`src/rtl/pipe_ctrl_pkg.sv`:
```
// Shared pipeline-control types and constants for the MIPS core.
package pipe_ctrl_pkg;

  typedef enum logic [1:0] {
    StBoot = 2'd0,
    StRun  = 2'd1,
    StHold = 2'd2
  } pipe_state_e;

  localparam int unsigned DEFAULT_CNT_W = 2;
  localparam int unsigned PERF_W        = 32;

endpackage

```
`src/rtl/pipe_ctrl_perf.sv`:
```
// Saturating stall-cycle and branch-squash counters for pipe_hold_ctrl.
module pipe_ctrl_perf
  import pipe_ctrl_pkg::*;
(
  input  logic              clock,
  input  logic              reset,
  input  logic              stall_inc,
  input  logic              flush_inc,
  output logic [PERF_W-1:0] stall_cycles,
  output logic [PERF_W-1:0] flush_count
);

  logic [PERF_W-1:0] stall_q, stall_d;
  logic [PERF_W-1:0] flush_q, flush_d;

  always_comb begin
    stall_d = stall_q;
    flush_d = flush_q;
    if (stall_inc && (stall_q != '1)) stall_d = stall_q + 1'b1;
    if (flush_inc && (flush_q != '1)) flush_d = flush_q + 1'b1;
  end

  always_ff @(posedge clock or posedge reset) begin
    if (reset) begin
      stall_q <= '0;
      flush_q <= '0;
    end else begin
      stall_q <= stall_d;
      flush_q <= flush_d;
    end
  end

  assign stall_cycles = stall_q;
  assign flush_count  = flush_q;

endmodule

```
`src/rtl/pipe_hold_ctrl.sv`:
```
// Pipeline hold/flush controller: boot hold, hazard bubbles, branch squash, memory freeze.
// Define STALL_PERF_EN to build the stall/flush performance counters.
module pipe_hold_ctrl
  import pipe_ctrl_pkg::*;
#(
  parameter int unsigned BOOT_CYCLES = 1,
  parameter int unsigned CNT_W       = DEFAULT_CNT_W
) (
  input  logic              clock,
  input  logic              reset,
  input  logic              hazard_req,
  input  logic [CNT_W-1:0]  hazard_cycles,
  input  logic              branch_flush,
  input  logic              mem_busy,
  output logic              pc_en,
  output logic              ifid_en,
  output logic              ifid_flush,
  output logic              idex_en,
  output logic              idex_flush,
  output logic              exmem_en,
  output logic              memwb_en,
  output logic              stall_active,
  output logic [PERF_W-1:0] stall_cycles,
  output logic [PERF_W-1:0] flush_count
);

  localparam logic [3:0] BootLast = 4'(BOOT_CYCLES - 1);

  pipe_state_e      state_q, state_d;
  logic [3:0]       boot_q, boot_d;
  logic [CNT_W-1:0] hold_q, hold_d;
  logic [CNT_W-1:0] hold_init;

  // Extra HOLD cycles after the RUN cycle that accepts the hazard; a count of 0 acts as 1.
  assign hold_init = (hazard_cycles == '0) ? '0 : hazard_cycles - CNT_W'(1);

  always_comb begin
    state_d    = state_q;
    boot_d     = boot_q;
    hold_d     = hold_q;
    pc_en      = 1'b1;
    ifid_en    = 1'b1;
    ifid_flush = 1'b0;
    idex_en    = 1'b1;
    idex_flush = 1'b0;
    exmem_en   = 1'b1;
    memwb_en   = 1'b1;

    if (mem_busy) begin
      // Whole-pipe freeze: nothing loads and no state advances.
      pc_en    = 1'b0;
      ifid_en  = 1'b0;
      idex_en  = 1'b0;
      exmem_en = 1'b0;
      memwb_en = 1'b0;
    end else begin
      unique case (state_q)
        StBoot: begin
          pc_en      = 1'b0;
          ifid_en    = 1'b0;
          ifid_flush = 1'b1;
          idex_flush = 1'b1;
          if (boot_q == BootLast) begin
            state_d = StRun;
            boot_d  = '0;
          end else begin
            boot_d = boot_q + 4'd1;
          end
        end
        StRun: begin
          if (hazard_req) begin
            pc_en      = 1'b0;
            ifid_en    = 1'b0;
            idex_flush = 1'b1;
            if (hold_init != '0) begin
              state_d = StHold;
              hold_d  = hold_init;
            end
          end else if (branch_flush) begin
            ifid_flush = 1'b1;
          end
        end
        StHold: begin
          pc_en      = 1'b0;
          ifid_en    = 1'b0;
          idex_flush = 1'b1;
          hold_d     = hold_q - CNT_W'(1);
          if (hold_q == CNT_W'(1)) state_d = StRun;
        end
        default: state_d = StBoot;
      endcase
    end
  end

  always_ff @(posedge clock or posedge reset) begin
    if (reset) begin
      state_q <= StBoot;
      boot_q  <= '0;
      hold_q  <= '0;
    end else begin
      state_q <= state_d;
      boot_q  <= boot_d;
      hold_q  <= hold_d;
    end
  end

  assign stall_active = (state_q != StRun) | mem_busy | (hazard_req & (state_q == StRun));

`ifdef STALL_PERF_EN
  logic branch_applied;
  assign branch_applied = (state_q == StRun) & ~mem_busy & ~hazard_req & branch_flush;

  pipe_ctrl_perf u_perf (
    .clock        (clock),
    .reset        (reset),
    .stall_inc    (~pc_en),
    .flush_inc    (branch_applied),
    .stall_cycles (stall_cycles),
    .flush_count  (flush_count)
  );
`else
  assign stall_cycles = '0;
  assign flush_count  = '0;
`endif

endmodule
```
`config.mk`:
```
export PLATFORM = asap7
export DESIGN_NAME = pipe_hold_ctrl
export DESIGN_NICKNAME = d
export VERILOG_FILES = /design/src/rtl/pipe_ctrl_pkg.sv /design/src/rtl/pipe_ctrl_perf.sv /design/src/rtl/pipe_hold_ctrl.sv
export SDC_FILE = /design/constraint.sdc
export NUM_CORES = 1
export LEC_CHECK = 0
export BUFFER_PORTS_ARGS = -buffer_cell BUFx2_ASAP7_75t_R
export CAP_MARGIN = 10
export CORE_MARGIN = 1.2
export CORE_UTILIZATION = 46
export CORNER = TC
export CTS_BUF_LIST = BUFx8_ASAP7_75t_R
export DETAILED_ROUTE_END_ITERATION = 16
export PLACE_DENSITY = 0.86
export SETUP_SLACK_MARGIN = 2.0
export SLEW_MARGIN = 10
export SYNTH_ARGS = -nofsm -noshare
export SYNTH_HDL_FRONTEND = slang
export SYNTH_SLANG_ARGS = --single-unit
```
`constraint.sdc`:
```
# times in ps, capacitances in fF
create_clock -name clock -period 505 [get_ports clock]
set_input_delay 50.5 -clock clock [delete_from_list [all_inputs] [get_ports clock]]
set_output_delay 50.5 -clock clock [all_outputs]
set_load 0.5 [all_outputs]
```
# After elaboration in Yosys (flattened, before gate mapping)
# Cells that the tools add are included.
# totals
register_bits,8
out_inout_bits,72
wordCells,48
# op_classes
addsub,3
n_eq_ne,8
muxes,21
n_bitwise,4
n_reduce_logical,9
# op_table
operator,n
2-bit two-way mux,7
1-bit two-way mux,8
"2-bit inequality test, second input constant",4
1-bit case mux with 2 select lines,3
2-bit case mux with 3 select lines,1
5-bit AND reduction,1
"4-bit by 1-bit adder with 4-bit output, second input constant",1
"2-bit by 1-bit == test with 1-bit output, second input constant",2
2-bit zero test,2
4-bit zero test,1
4-bit two-way mux,1
2-bit case mux with 2 select lines,1
4-bit AND reduction,1
2-bit nonzero test,2
"2-bit by 1-bit subtractor with 2-bit output, second input constant",2
"2-bit == test, second input constant",1
"2-bit by 1-bit inequality test with 1-bit output, second input constant",1
1-bit OR,2
2-bit AND reduction,1
2-bit OR reduction,1
1-bit AND,1
1-bit inverter,1

# Logic depth before layout (Yosys ltp)
# Gate-level depths: netlist (run 1).
# logic_depth
word_depth,6
ltp_mapped,5
ltp_nobuf,4

# Least setup slack after synthesis (run 1)
# OpenSTA, ideal clock, no wires.
# synth_timing
path_type,register to register
from,reg state_q[0]
to,reg boot_q[3]
setup_ps,18.9
t_arrival_ps,202.7
slack_ps,283.5
stages_incl_launch_ff,6
period_less_slack_ps,221.5
cell_sequence,DFFASRHQNx1 > BUFx6f > INVx2 > OR3x1 > OR4x1 > XOR2x2
# synth_via
elab_chain_cells,2
# synth_rtl
element,line_no,text
from (decl),pipe_hold_ctrl.sv:29,"pipe_state_e state_q, state_d;"
from (signal assigned),pipe_hold_ctrl.sv:97,state_q <= StBoot;
from (signal assigned),pipe_hold_ctrl.sv:101,state_q <= state_d;
2-bit zero test,pipe_hold_ctrl.sv:57,unique case (state_q)
2-bit AND reduction (no source line),-,
to (signal assigned),pipe_hold_ctrl.sv:102,boot_q <= boot_d;
to (decl),pipe_hold_ctrl.sv:30,"logic [3:0] boot_q, boot_d;"
# Every way passes these cells.
# A chain may end at the register's enable or synchronous reset.

# Final worst setup path (run 1)
# layout_timing
from,reg state_q[1]
to,out stall_active
# layout_via
elab_chain_cells,3
word_cells_on_any_way,5
# layout_rtl
element,line_no,text
2-bit by 1-bit inequality test with 1-bit output or 2-bit by 1-bit == test with 1-bit output (tied branches),pipe_hold_ctrl.sv:107,assign stall_active = (state_q != StRun) | mem_busy | (hazard_req & (state_q == StRun));
1-bit OR or 1-bit AND (tied branches),pipe_hold_ctrl.sv:107,
1-bit OR (*),pipe_hold_ctrl.sv:107,
to (decl),pipe_hold_ctrl.sv:22,"output logic stall_active,"
# Every way passes the cells marked *; elsewhere a longest branch is shown, timed or not.

==> results of run 1 <==
cell usage in the layout (no fill, tap or decap), drive strengths merged:
cell / n
OR4: 2
AND3: 2
OA211: 2
NOR2: 3
AND4: 2
NAND2: 3
AO21: 11
XOR2: 2
TIEHI: 8
AND2: 2
OAI21: 1
AO221: 1
DFFASRHQN: 8
AOI21: 3
OR5: 1
TIELO: 64
BUF: 17
OR3: 4
INV: 9
XNOR2: 2
metal layers:
| layer | vias up | wire (um) | GRT usage, % |
|---|---|---|---|
| M7 | - | 0 | 0 |
| M6 | 0 | 0 | 0 |
| M5 | 0 | 41 | 5.460 |
| M4 | 45 | 49 | 4.132 |
| M3 | 102 | 84 | 7.959 |
| M2 | 377 | 59 | 7.957 |
| M1 | 310 | - | - |
synthesized netlist by cell type:
| library cell | count | area share (%) |
|---|---|---|
| AND2x2_ASAP7_75t_R | 2 | 1.3 |
| NOR2x2_ASAP7_75t_R | 1 | 1.1 |
| BUFx3_ASAP7_75t_R | 1 | 0.67 |
| OA211x2_ASAP7_75t_R | 2 | 1.8 |
| DFFASRHQNx1_ASAP7_75t_R | 8 | 23 |
| OR3x1_ASAP7_75t_R | 4 | 2.7 |
| OR4x1_ASAP7_75t_R | 2 | 1.6 |
| TIEHIx1_ASAP7_75t_R | 1 | 0.34 |
| OAI21x1_ASAP7_75t_R | 1 | 0.90 |
| XOR2x2_ASAP7_75t_R | 2 | 2.5 |
| AO21x1_ASAP7_75t_R | 11 | 7.4 |
| INVx2_ASAP7_75t_R | 1 | 0.45 |
| BUFx2_ASAP7_75t_R | 68 | 38 |
| NOR2x1_ASAP7_75t_R | 2 | 1.3 |
| TIELOx1_ASAP7_75t_R | 1 | 0.34 |
| INVx1_ASAP7_75t_R | 8 | 2.7 |
| BUFx6f_ASAP7_75t_R | 1 | 1.1 |
| NAND2x1_ASAP7_75t_R | 3 | 2.0 |
| XNOR2x2_ASAP7_75t_R | 2 | 2.5 |
| AO221x1_ASAP7_75t_R | 1 | 1.1 |
| AOI21x1_ASAP7_75t_R | 3 | 2.7 |
| AND4x1_ASAP7_75t_R | 2 | 1.6 |
| OR5x1_ASAP7_75t_R | 1 | 0.90 |
| AND3x1_ASAP7_75t_R | 2 | 1.3 |
layout make-up:
cell class,count,area [um2],share of cell area (%)
well taps,38,1.108,8.207
inverters,9,0.4082,3.024
multi-input cells,41,4.257,31.53
flip-flops and latches,8,3.033,22.46
repair buffers,14,1.021,7.559
tie cells,72,3.149,23.33
clock buffers,3,0.5249,3.888
flip-flops by register name, indices dropped and copies added, names as in the netlist:
signal / cells
state_q: 2
hold_q: 2
boot_q: 4
stage by stage:
step	utilization (%)	instances
5_1_grt	50.24	185
3_3_place_gp	48.29	182
4_1_cts	50.24	185
2_1_floorplan	-	200
3_5_place_dp	48.29	182
6_report	50.24	185
worst max path at each step:
stage | end | slack (ps)
2_1_floorplan | boot_q[3] | 283
3_3_place_gp | boot_q[3] | 229
3_5_place_dp | boot_q[3] | 224
4_1_cts | stall_active | 211
5_1_grt | stall_active | 202
6_report | stall_active | 212
power breakdown:
part           switching [mW]  leakage (nW)  internal (mW)
clock                 0.00643         0.716         0.0200
sequential             0.0175          1.41         0.0331
combinational          0.0238          4.74         0.0321
total                  0.0478          6.87         0.0852
cells by family (layout without fill, tap and decap cells):
family / Yosys count / after routing / share of synthesized area (%)
xor+xnor: 4 / 4 / 4.944
flops: 8 / 8 / 23.37
compound gates: 18 / 18 / 13.93
buf+inv: 79 / 26 / 43.15
other cells: 2 / 72 / 0.6742
simple gates: 19 / 19 / 13.93
==> impl_metrics.prom, run 1 <==
# TYPE chip_impl_metric gauge
chip_impl_metric{name="fp.coreArea",unit="um2"} 26.87
chip_impl_metric{name="cp_max_fo",unit=""} 13
chip_impl_metric{name="cts_sinks",unit=""} 8
chip_impl_metric{name="drt_pre_antenna_iters",unit=""} 2
chip_impl_metric{name="ir_drop_worst_case_vdd",unit="mV"} 5.276
chip_impl_metric{name="clock_tree.buffer_depth",unit=""} 2
chip_impl_metric{name="post_cts_resized",unit=""} 0
chip_impl_metric{name="die-width",unit="um"} 7.711
chip_impl_metric{name="critical_path_cell_count",unit=""} 3
chip_impl_metric{name="achievable_clock_frequency",unit="MHz"} 3407
chip_impl_metric{name="ant_nets",unit=""} 0
chip_impl_metric{name="hold_ws",unit="ps"} 22.54
chip_impl_metric{name="cts_setup_buffers",unit=""} 0
chip_impl_metric{name="total_negative_setup_slack",unit="ps"} 0
chip_impl_metric{name="yosys_register_bits",unit=""} 8
chip_impl_metric{name="maximum_number_of_pins_on_one_net_before_global_route_repair",unit=""} 14
chip_impl_metric{name="timing.max_slew.rel_slack",unit="%"} 68.30
chip_impl_metric{name="drt_wl_total",unit="um"} 234
chip_impl_metric{name="placement.setup.worst_slack",unit="ps"} 223.8
chip_impl_metric{name="grt_pass1_wl",unit="um"} 359
chip_impl_metric{name="setup_violations",unit=""} 0
chip_impl_metric{name="area_growth_syn_to_layout",unit="%"} 4.047
chip_impl_metric{name="post_route_cells_drive_above_1_share",unit="%"} 18.37
chip_impl_metric{name="initial_detailed_routing_violation_count",unit=""} 20
chip_impl_info{name="worst_r2r_endpoint",value="boot_q[3]"} 1
chip_impl_metric{name="fp.dieH",unit="um"} 7.711
chip_impl_metric{name="synth-seq-area-share",unit="%"} 23.37
chip_impl_metric{name="total_leakage_power",unit="nW"} 6.868
chip_impl_metric{name="sum_of_internal_switching_and_leakage_power",unit="mW"} 0.1330
chip_impl_metric{name="yosysUniqueCellTypes",unit=""} 24
chip_impl_metric{name="hold_viol_final",unit=""} 0
chip_impl_metric{name="via_count",unit=""} 834
chip_impl_metric{name="power_density",unit="nW/um2"} 9852
chip_impl_metric{name="finalMaxSlewViolations",unit=""} 0
chip_impl_info{name="cts_tree",value="built"} 1
chip_impl_metric{name="worst-endpoint-arrival",unit="ps"} 243
chip_impl_info{name="startpoint",value="state_q[1]"} 1
chip_impl_metric{name="antenna_cells_inserted",unit=""} 0
chip_impl_metric{name="port_buffers",unit=""} 14
chip_impl_info{name="rsz0062_at_grt",value="no"} 1
chip_impl_metric{name="synth_area",unit="um2"} 12.98
chip_impl_metric{name="grt-ovfl-total",unit=""} 0
chip_impl_metric{name="placement_rows",unit=""} 19
chip_impl_metric{name="nFillCells",unit=""} 165
chip_impl_metric{name="timing.final.ws_setup",unit="ps"} 211.5
chip_impl_metric{name="cp_peak_stage_delay",unit="ps"} 97
chip_impl_metric{name="worst_setup_hold_path_clk_slew",unit="ps"} 10
chip_impl_metric{name="max_cap_violations",unit=""} 0
chip_impl_metric{name="finalInstanceArea",unit="um2"} 13.50
chip_impl_info{name="worstHoldPathType",value="input pin to async pin"} 1
chip_impl_metric{name="number_of_global_route_vias_before_repair",unit=""} 844
chip_impl_metric{name="cp_data_required_time",unit="ps"} 455
chip_impl_metric{name="reg2reg_depth",unit=""} 4
chip_impl_metric{name="finClkSkew",unit="ps"} 0.9575
chip_impl_metric{name="cts_buffers",unit=""} 3
chip_impl_metric{name="reg2reg_slack",unit="ps"} 223
chip_impl_info{name="worst_setup_end_kind",value="output pin"} 1
chip_impl_metric{name="io_pins",unit=""} 79
chip_impl_metric{name="insertion_delay",unit="ps"} 42
chip_impl_metric{name="estimated_wirelength_of_the_detail_placed_design",unit="um"} 216.1
chip_impl_info{name="crit_chain",value="INVx1, OR4x1, BUFx2"} 1
chip_impl_metric{name="cp.buffers_inverters",unit=""} 2
chip_impl_info{name="clockRootBuffer",value="BUFx8_ASAP7_75t_R"} 1
chip_impl_info{name="worst_r2r_startpoint",value="state_q[1]"} 1
chip_impl_metric{name="start_util",unit="%"} 48.29
chip_impl_metric{name="die_area",unit="um2"} 59.46
chip_impl_metric{name="nets",unit=""} 156
chip_impl_metric{name="cts.hold.buffers_added",unit=""} 0
chip_impl_metric{name="synth_warnings",unit=""} 1
chip_impl_metric{name="syn-mean-instance-area",unit="um2"} 0.09982
chip_impl_info{name="critical_path.top_delay_family",value="flip-flops"} 1
chip_impl_metric{name="synthesis.instances",unit=""} 130
chip_impl_metric{name="routed_via_density",unit=""} 4.508
chip_impl_metric{name="htreeDepth",unit=""} 1
chip_impl_info{name="critical-path-slowest-cell",value="DFFASRHQNx1_ASAP7_75t_R"} 1
chip_impl_info{name="crit_path_start_kind",value="flop"} 1
chip_impl_info{name="outcome",value="complete, no violations"} 1
chip_impl_metric{name="grt_util_all_layers",unit="%"} 5.026
chip_impl_metric{name="drt-wirelength-per-cell",unit="um"} 1.265
chip_impl_metric{name="detailed_place.area",unit="um2"} 12.98
chip_impl_metric{name="worst-slew-pin-transition",unit="ps"} 101.5
chip_impl_metric{name="minimum_clock_period",unit="ps"} 293.5
chip_impl_metric{name="gp_routability_congestion",unit=""} 0.4744
chip_impl_metric{name="drc",unit=""} 0
chip_impl_metric{name="post-route-period-util",unit="%"} 58.12
chip_impl_info{name="critical_path_class",value="flop to output pin"} 1
Note: power is estimated with default switching activity, not from simulation.
==> inputs of run 2 (changes only) <==
--- a/config.mk
+++ b/config.mk
@@ -8,11 +8,11 @@
 export BUFFER_PORTS_ARGS = -buffer_cell BUFx2_ASAP7_75t_R
 export CAP_MARGIN = 10
 export CORE_MARGIN = 1.2
-export CORE_UTILIZATION = 46
+export CORE_UTILIZATION = 43
 export CORNER = TC
 export CTS_BUF_LIST = BUFx8_ASAP7_75t_R
 export DETAILED_ROUTE_END_ITERATION = 16
-export PLACE_DENSITY = 0.86
+export PLACE_DENSITY = 0.81
 export SETUP_SLACK_MARGIN = 2.0
 export SLEW_MARGIN = 10
 export SYNTH_ARGS = -nofsm -noshare
==> constraint.sdc (replaced) <==
# times in ps, capacitances in fF
create_clock -name clock -period 280 [get_ports clock]
set_input_delay 28 -clock clock [delete_from_list [all_inputs] [get_ports clock]]
set_output_delay 28 -clock clock [all_outputs]
set_load 0.5 [all_outputs]
==> impl_metrics.prom, run 2 (synthesis results as in run 1) <==
# TYPE chip_impl_metric gauge
chip_impl_metric{name="placement_rows",unit=""} 19
chip_impl_metric{name="post_route_cells_drive_above_1_share",unit="%"} 19.46
chip_impl_metric{name="cp.buffers_inverters",unit=""} 1
chip_impl_metric{name="die-width",unit="um"} 7.893
chip_impl_info{name="cts_tree",value="built"} 1
chip_impl_metric{name="clock_tree.buffer_depth",unit=""} 2
chip_impl_metric{name="cp_peak_stage_delay",unit="ps"} 82
chip_impl_metric{name="finalMaxSlewViolations",unit=""} 0
chip_impl_metric{name="cp_data_required_time",unit="ps"} 305
chip_impl_metric{name="routed_via_density",unit=""} 4.578
chip_impl_metric{name="drc",unit=""} 0
chip_impl_metric{name="initial_detailed_routing_violation_count",unit=""} 22
chip_impl_metric{name="via_count",unit=""} 856
chip_impl_metric{name="ant_nets",unit=""} 0
chip_impl_metric{name="placed_instances",unit=""} 184
chip_impl_info{name="critical_path.top_delay_family",value="simple AND/OR/NAND/NOR gates"} 1
chip_impl_info{name="worst_r2r_startpoint",value="state_q[0]"} 1
chip_impl_metric{name="port_buffers",unit=""} 14
chip_impl_metric{name="nets",unit=""} 158
chip_impl_metric{name="fp.dieH",unit="um"} 7.893
chip_impl_info{name="crit_chain",value="INVx2, OR3x1, OR4x1, XOR2x2"} 1
chip_impl_info{name="critical_path_class",value="flop to flop"} 1
chip_impl_metric{name="maximum_number_of_pins_on_one_net_before_global_route_repair",unit=""} 13
chip_impl_metric{name="post_cts_resized",unit=""} 0
chip_impl_metric{name="number_of_global_route_vias_before_repair",unit=""} 882
chip_impl_metric{name="cts_setup_buffers",unit=""} 0
chip_impl_info{name="rsz0062_at_grt",value="no"} 1
chip_impl_metric{name="insertion_delay",unit="ps"} 41
chip_impl_metric{name="sum_of_internal_switching_and_leakage_power",unit="mW"} 0.2470
chip_impl_metric{name="timing.max_slew.rel_slack",unit="%"} 78.44
chip_impl_info{name="startpoint",value="state_q[0]"} 1
chip_impl_info{name="layout_common_cells",value="TIELOx1_ASAP7_75t_R, BUFx2_ASAP7_75t_R, AO21x1_ASAP7_75t_R"} 1
chip_impl_metric{name="drt_wl_total",unit="um"} 253
chip_impl_metric{name="max_cap_violations",unit=""} 0
chip_impl_metric{name="setup_violations",unit=""} 0
chip_impl_metric{name="worst_setup_hold_path_clk_slew",unit="ps"} 10
chip_impl_info{name="layout_commonest_cell",value="TIELOx1_ASAP7_75t_R"} 1
chip_impl_metric{name="antenna_cells_inserted",unit=""} 0
chip_impl_metric{name="post-route-period-util",unit="%"} 85.86
chip_impl_metric{name="cp_max_fo",unit=""} 6
chip_impl_metric{name="power_density",unit="nW/um2"} 18060
chip_impl_metric{name="worst-endpoint-arrival",unit="ps"} 265
chip_impl_info{name="crit_path_start_kind",value="flop"} 1
chip_impl_metric{name="worst-slew-pin-transition",unit="ps"} 68.98
chip_impl_metric{name="drt_pre_antenna_iters",unit=""} 2
chip_impl_metric{name="grt_util_all_layers",unit="%"} 4.987
chip_impl_metric{name="finClkSkew",unit="ps"} 0.7433
chip_impl_info{name="outcome",value="complete, no violations"} 1
chip_impl_metric{name="post_layout_nonfiller_instances",unit=""} 187
chip_impl_metric{name="hold_viol_final",unit=""} 0
chip_impl_metric{name="ir_drop_worst_case_vdd",unit="mV"} 7.297
chip_impl_metric{name="start_util",unit="%"} 46.84
chip_impl_metric{name="die_area",unit="um2"} 62.30
chip_impl_metric{name="htreeDepth",unit=""} 1
chip_impl_info{name="largest-register",value="boot_q"} 1
chip_impl_metric{name="total_negative_setup_slack",unit="ps"} 0
chip_impl_metric{name="cts_buffers",unit=""} 3
chip_impl_metric{name="nFillCells",unit=""} 160
chip_impl_info{name="clockRootBuffer",value="BUFx8_ASAP7_75t_R"} 1
chip_impl_metric{name="gp_routability_congestion",unit=""} 0.4689
chip_impl_metric{name="area_growth_syn_to_layout",unit="%"} 5.395
chip_impl_info{name="worstHoldPathType",value="input pin to async pin"} 1
chip_impl_info{name="critical-path-slowest-cell",value="DFFASRHQNx1_ASAP7_75t_R"} 1
chip_impl_metric{name="largest_register_ff_count",unit=""} 4
chip_impl_metric{name="drt-wirelength-per-cell",unit="um"} 1.353
chip_impl_metric{name="minimum_clock_period",unit="ps"} 240.4
chip_impl_metric{name="cts.hold.buffers_added",unit=""} 0
chip_impl_metric{name="grt-ovfl-total",unit=""} 0
chip_impl_metric{name="grt_pass1_wl",unit="um"} 368
chip_impl_metric{name="cts_sinks",unit=""} 8
chip_impl_metric{name="fp.coreArea",unit="um2"} 27.70
chip_impl_metric{name="estimated_wirelength_of_the_detail_placed_design",unit="um"} 226.2
chip_impl_info{name="largestRegisters",value="boot_q x4, hold_q x2, state_q x2"} 1
chip_impl_info{name="worst_setup_end_kind",value="flop"} 1
chip_impl_metric{name="achievable_clock_frequency",unit="MHz"} 4160
chip_impl_metric{name="io_pins",unit=""} 79
chip_impl_metric{name="total_leakage_power",unit="nW"} 7.128
-- run 2: cell count changes in the layout (fill, tap and decap cells not counted), sizes merged --
cell,previous run,this run
BUF,17,19
-- run 2: layout make-up --
cell class	instances	area, um2	share of cell area (%)
well taps	38	1.108	8.102
multi-input cells	41	4.257	31.13
inverters	9	0.4082	2.985
flip-flops and latches	8	3.033	22.17
tie cells	72	3.149	23.03
clock buffers	3	0.5249	3.838
repair buffers	16	1.196	8.742
-- run 2: through the flow --
| step | hold WS (ps) | utilization (%) | setup WS, ps | instance area [um2] |
|---|---|---|---|---|
| floorplan | 23.58 | - | 58.47 | 16.04 |
| global placement | 44.59 | 47.47 | 45.23 | 13.15 |
| detailed placement | 45.40 | 47.47 | 41.41 | 13.15 |
| CTS | 1.521 | 49.37 | 39.20 | 13.68 |
| global route | 3.121 | 49.37 | 33.91 | 13.68 |
| finish | 1.279 | 49.37 | 39.59 | 13.68 |
-- run 2: path summary, 6_finish.rpt --
| kind | endpoint | slack [ps] | cells past startpoint |
|---|---|---|---|
| min in group clock | state_q[0] | 28 | 3 |
| hold / removal | boot_q[2] | 1 | 2 |
| max in group asynchronous | boot_q[0] | 264 | 2 |
| setup / recovery | boot_q[3] | 40 | 4 |
| hold reg to reg | boot_q[3] | 76 | 1 |
| setup reg to reg | boot_q[3] | 40 | 4 |
-- run 2: layer usage --
metal | GRT usage [%] | vias to the layer above | routed length (um)
M2 | 6.878 | 391 | 59
M7 | 0 | - | 0
M3 | 8.595 | 104 | 95
M1 | - | 314 | -
M6 | 0 | 0 | 0
M5 | 5.650 | 0 | 43
M4 | 4.201 | 47 | 55
-- run 2: power breakdown --
| part | internal [mW] | switching (mW) |
|---|---|---|
| Clock | 0.0361 | 0.0121 |
| Sequential | 0.0596 | 0.0220 |
| Combinational | 0.0623 | 0.0548 |
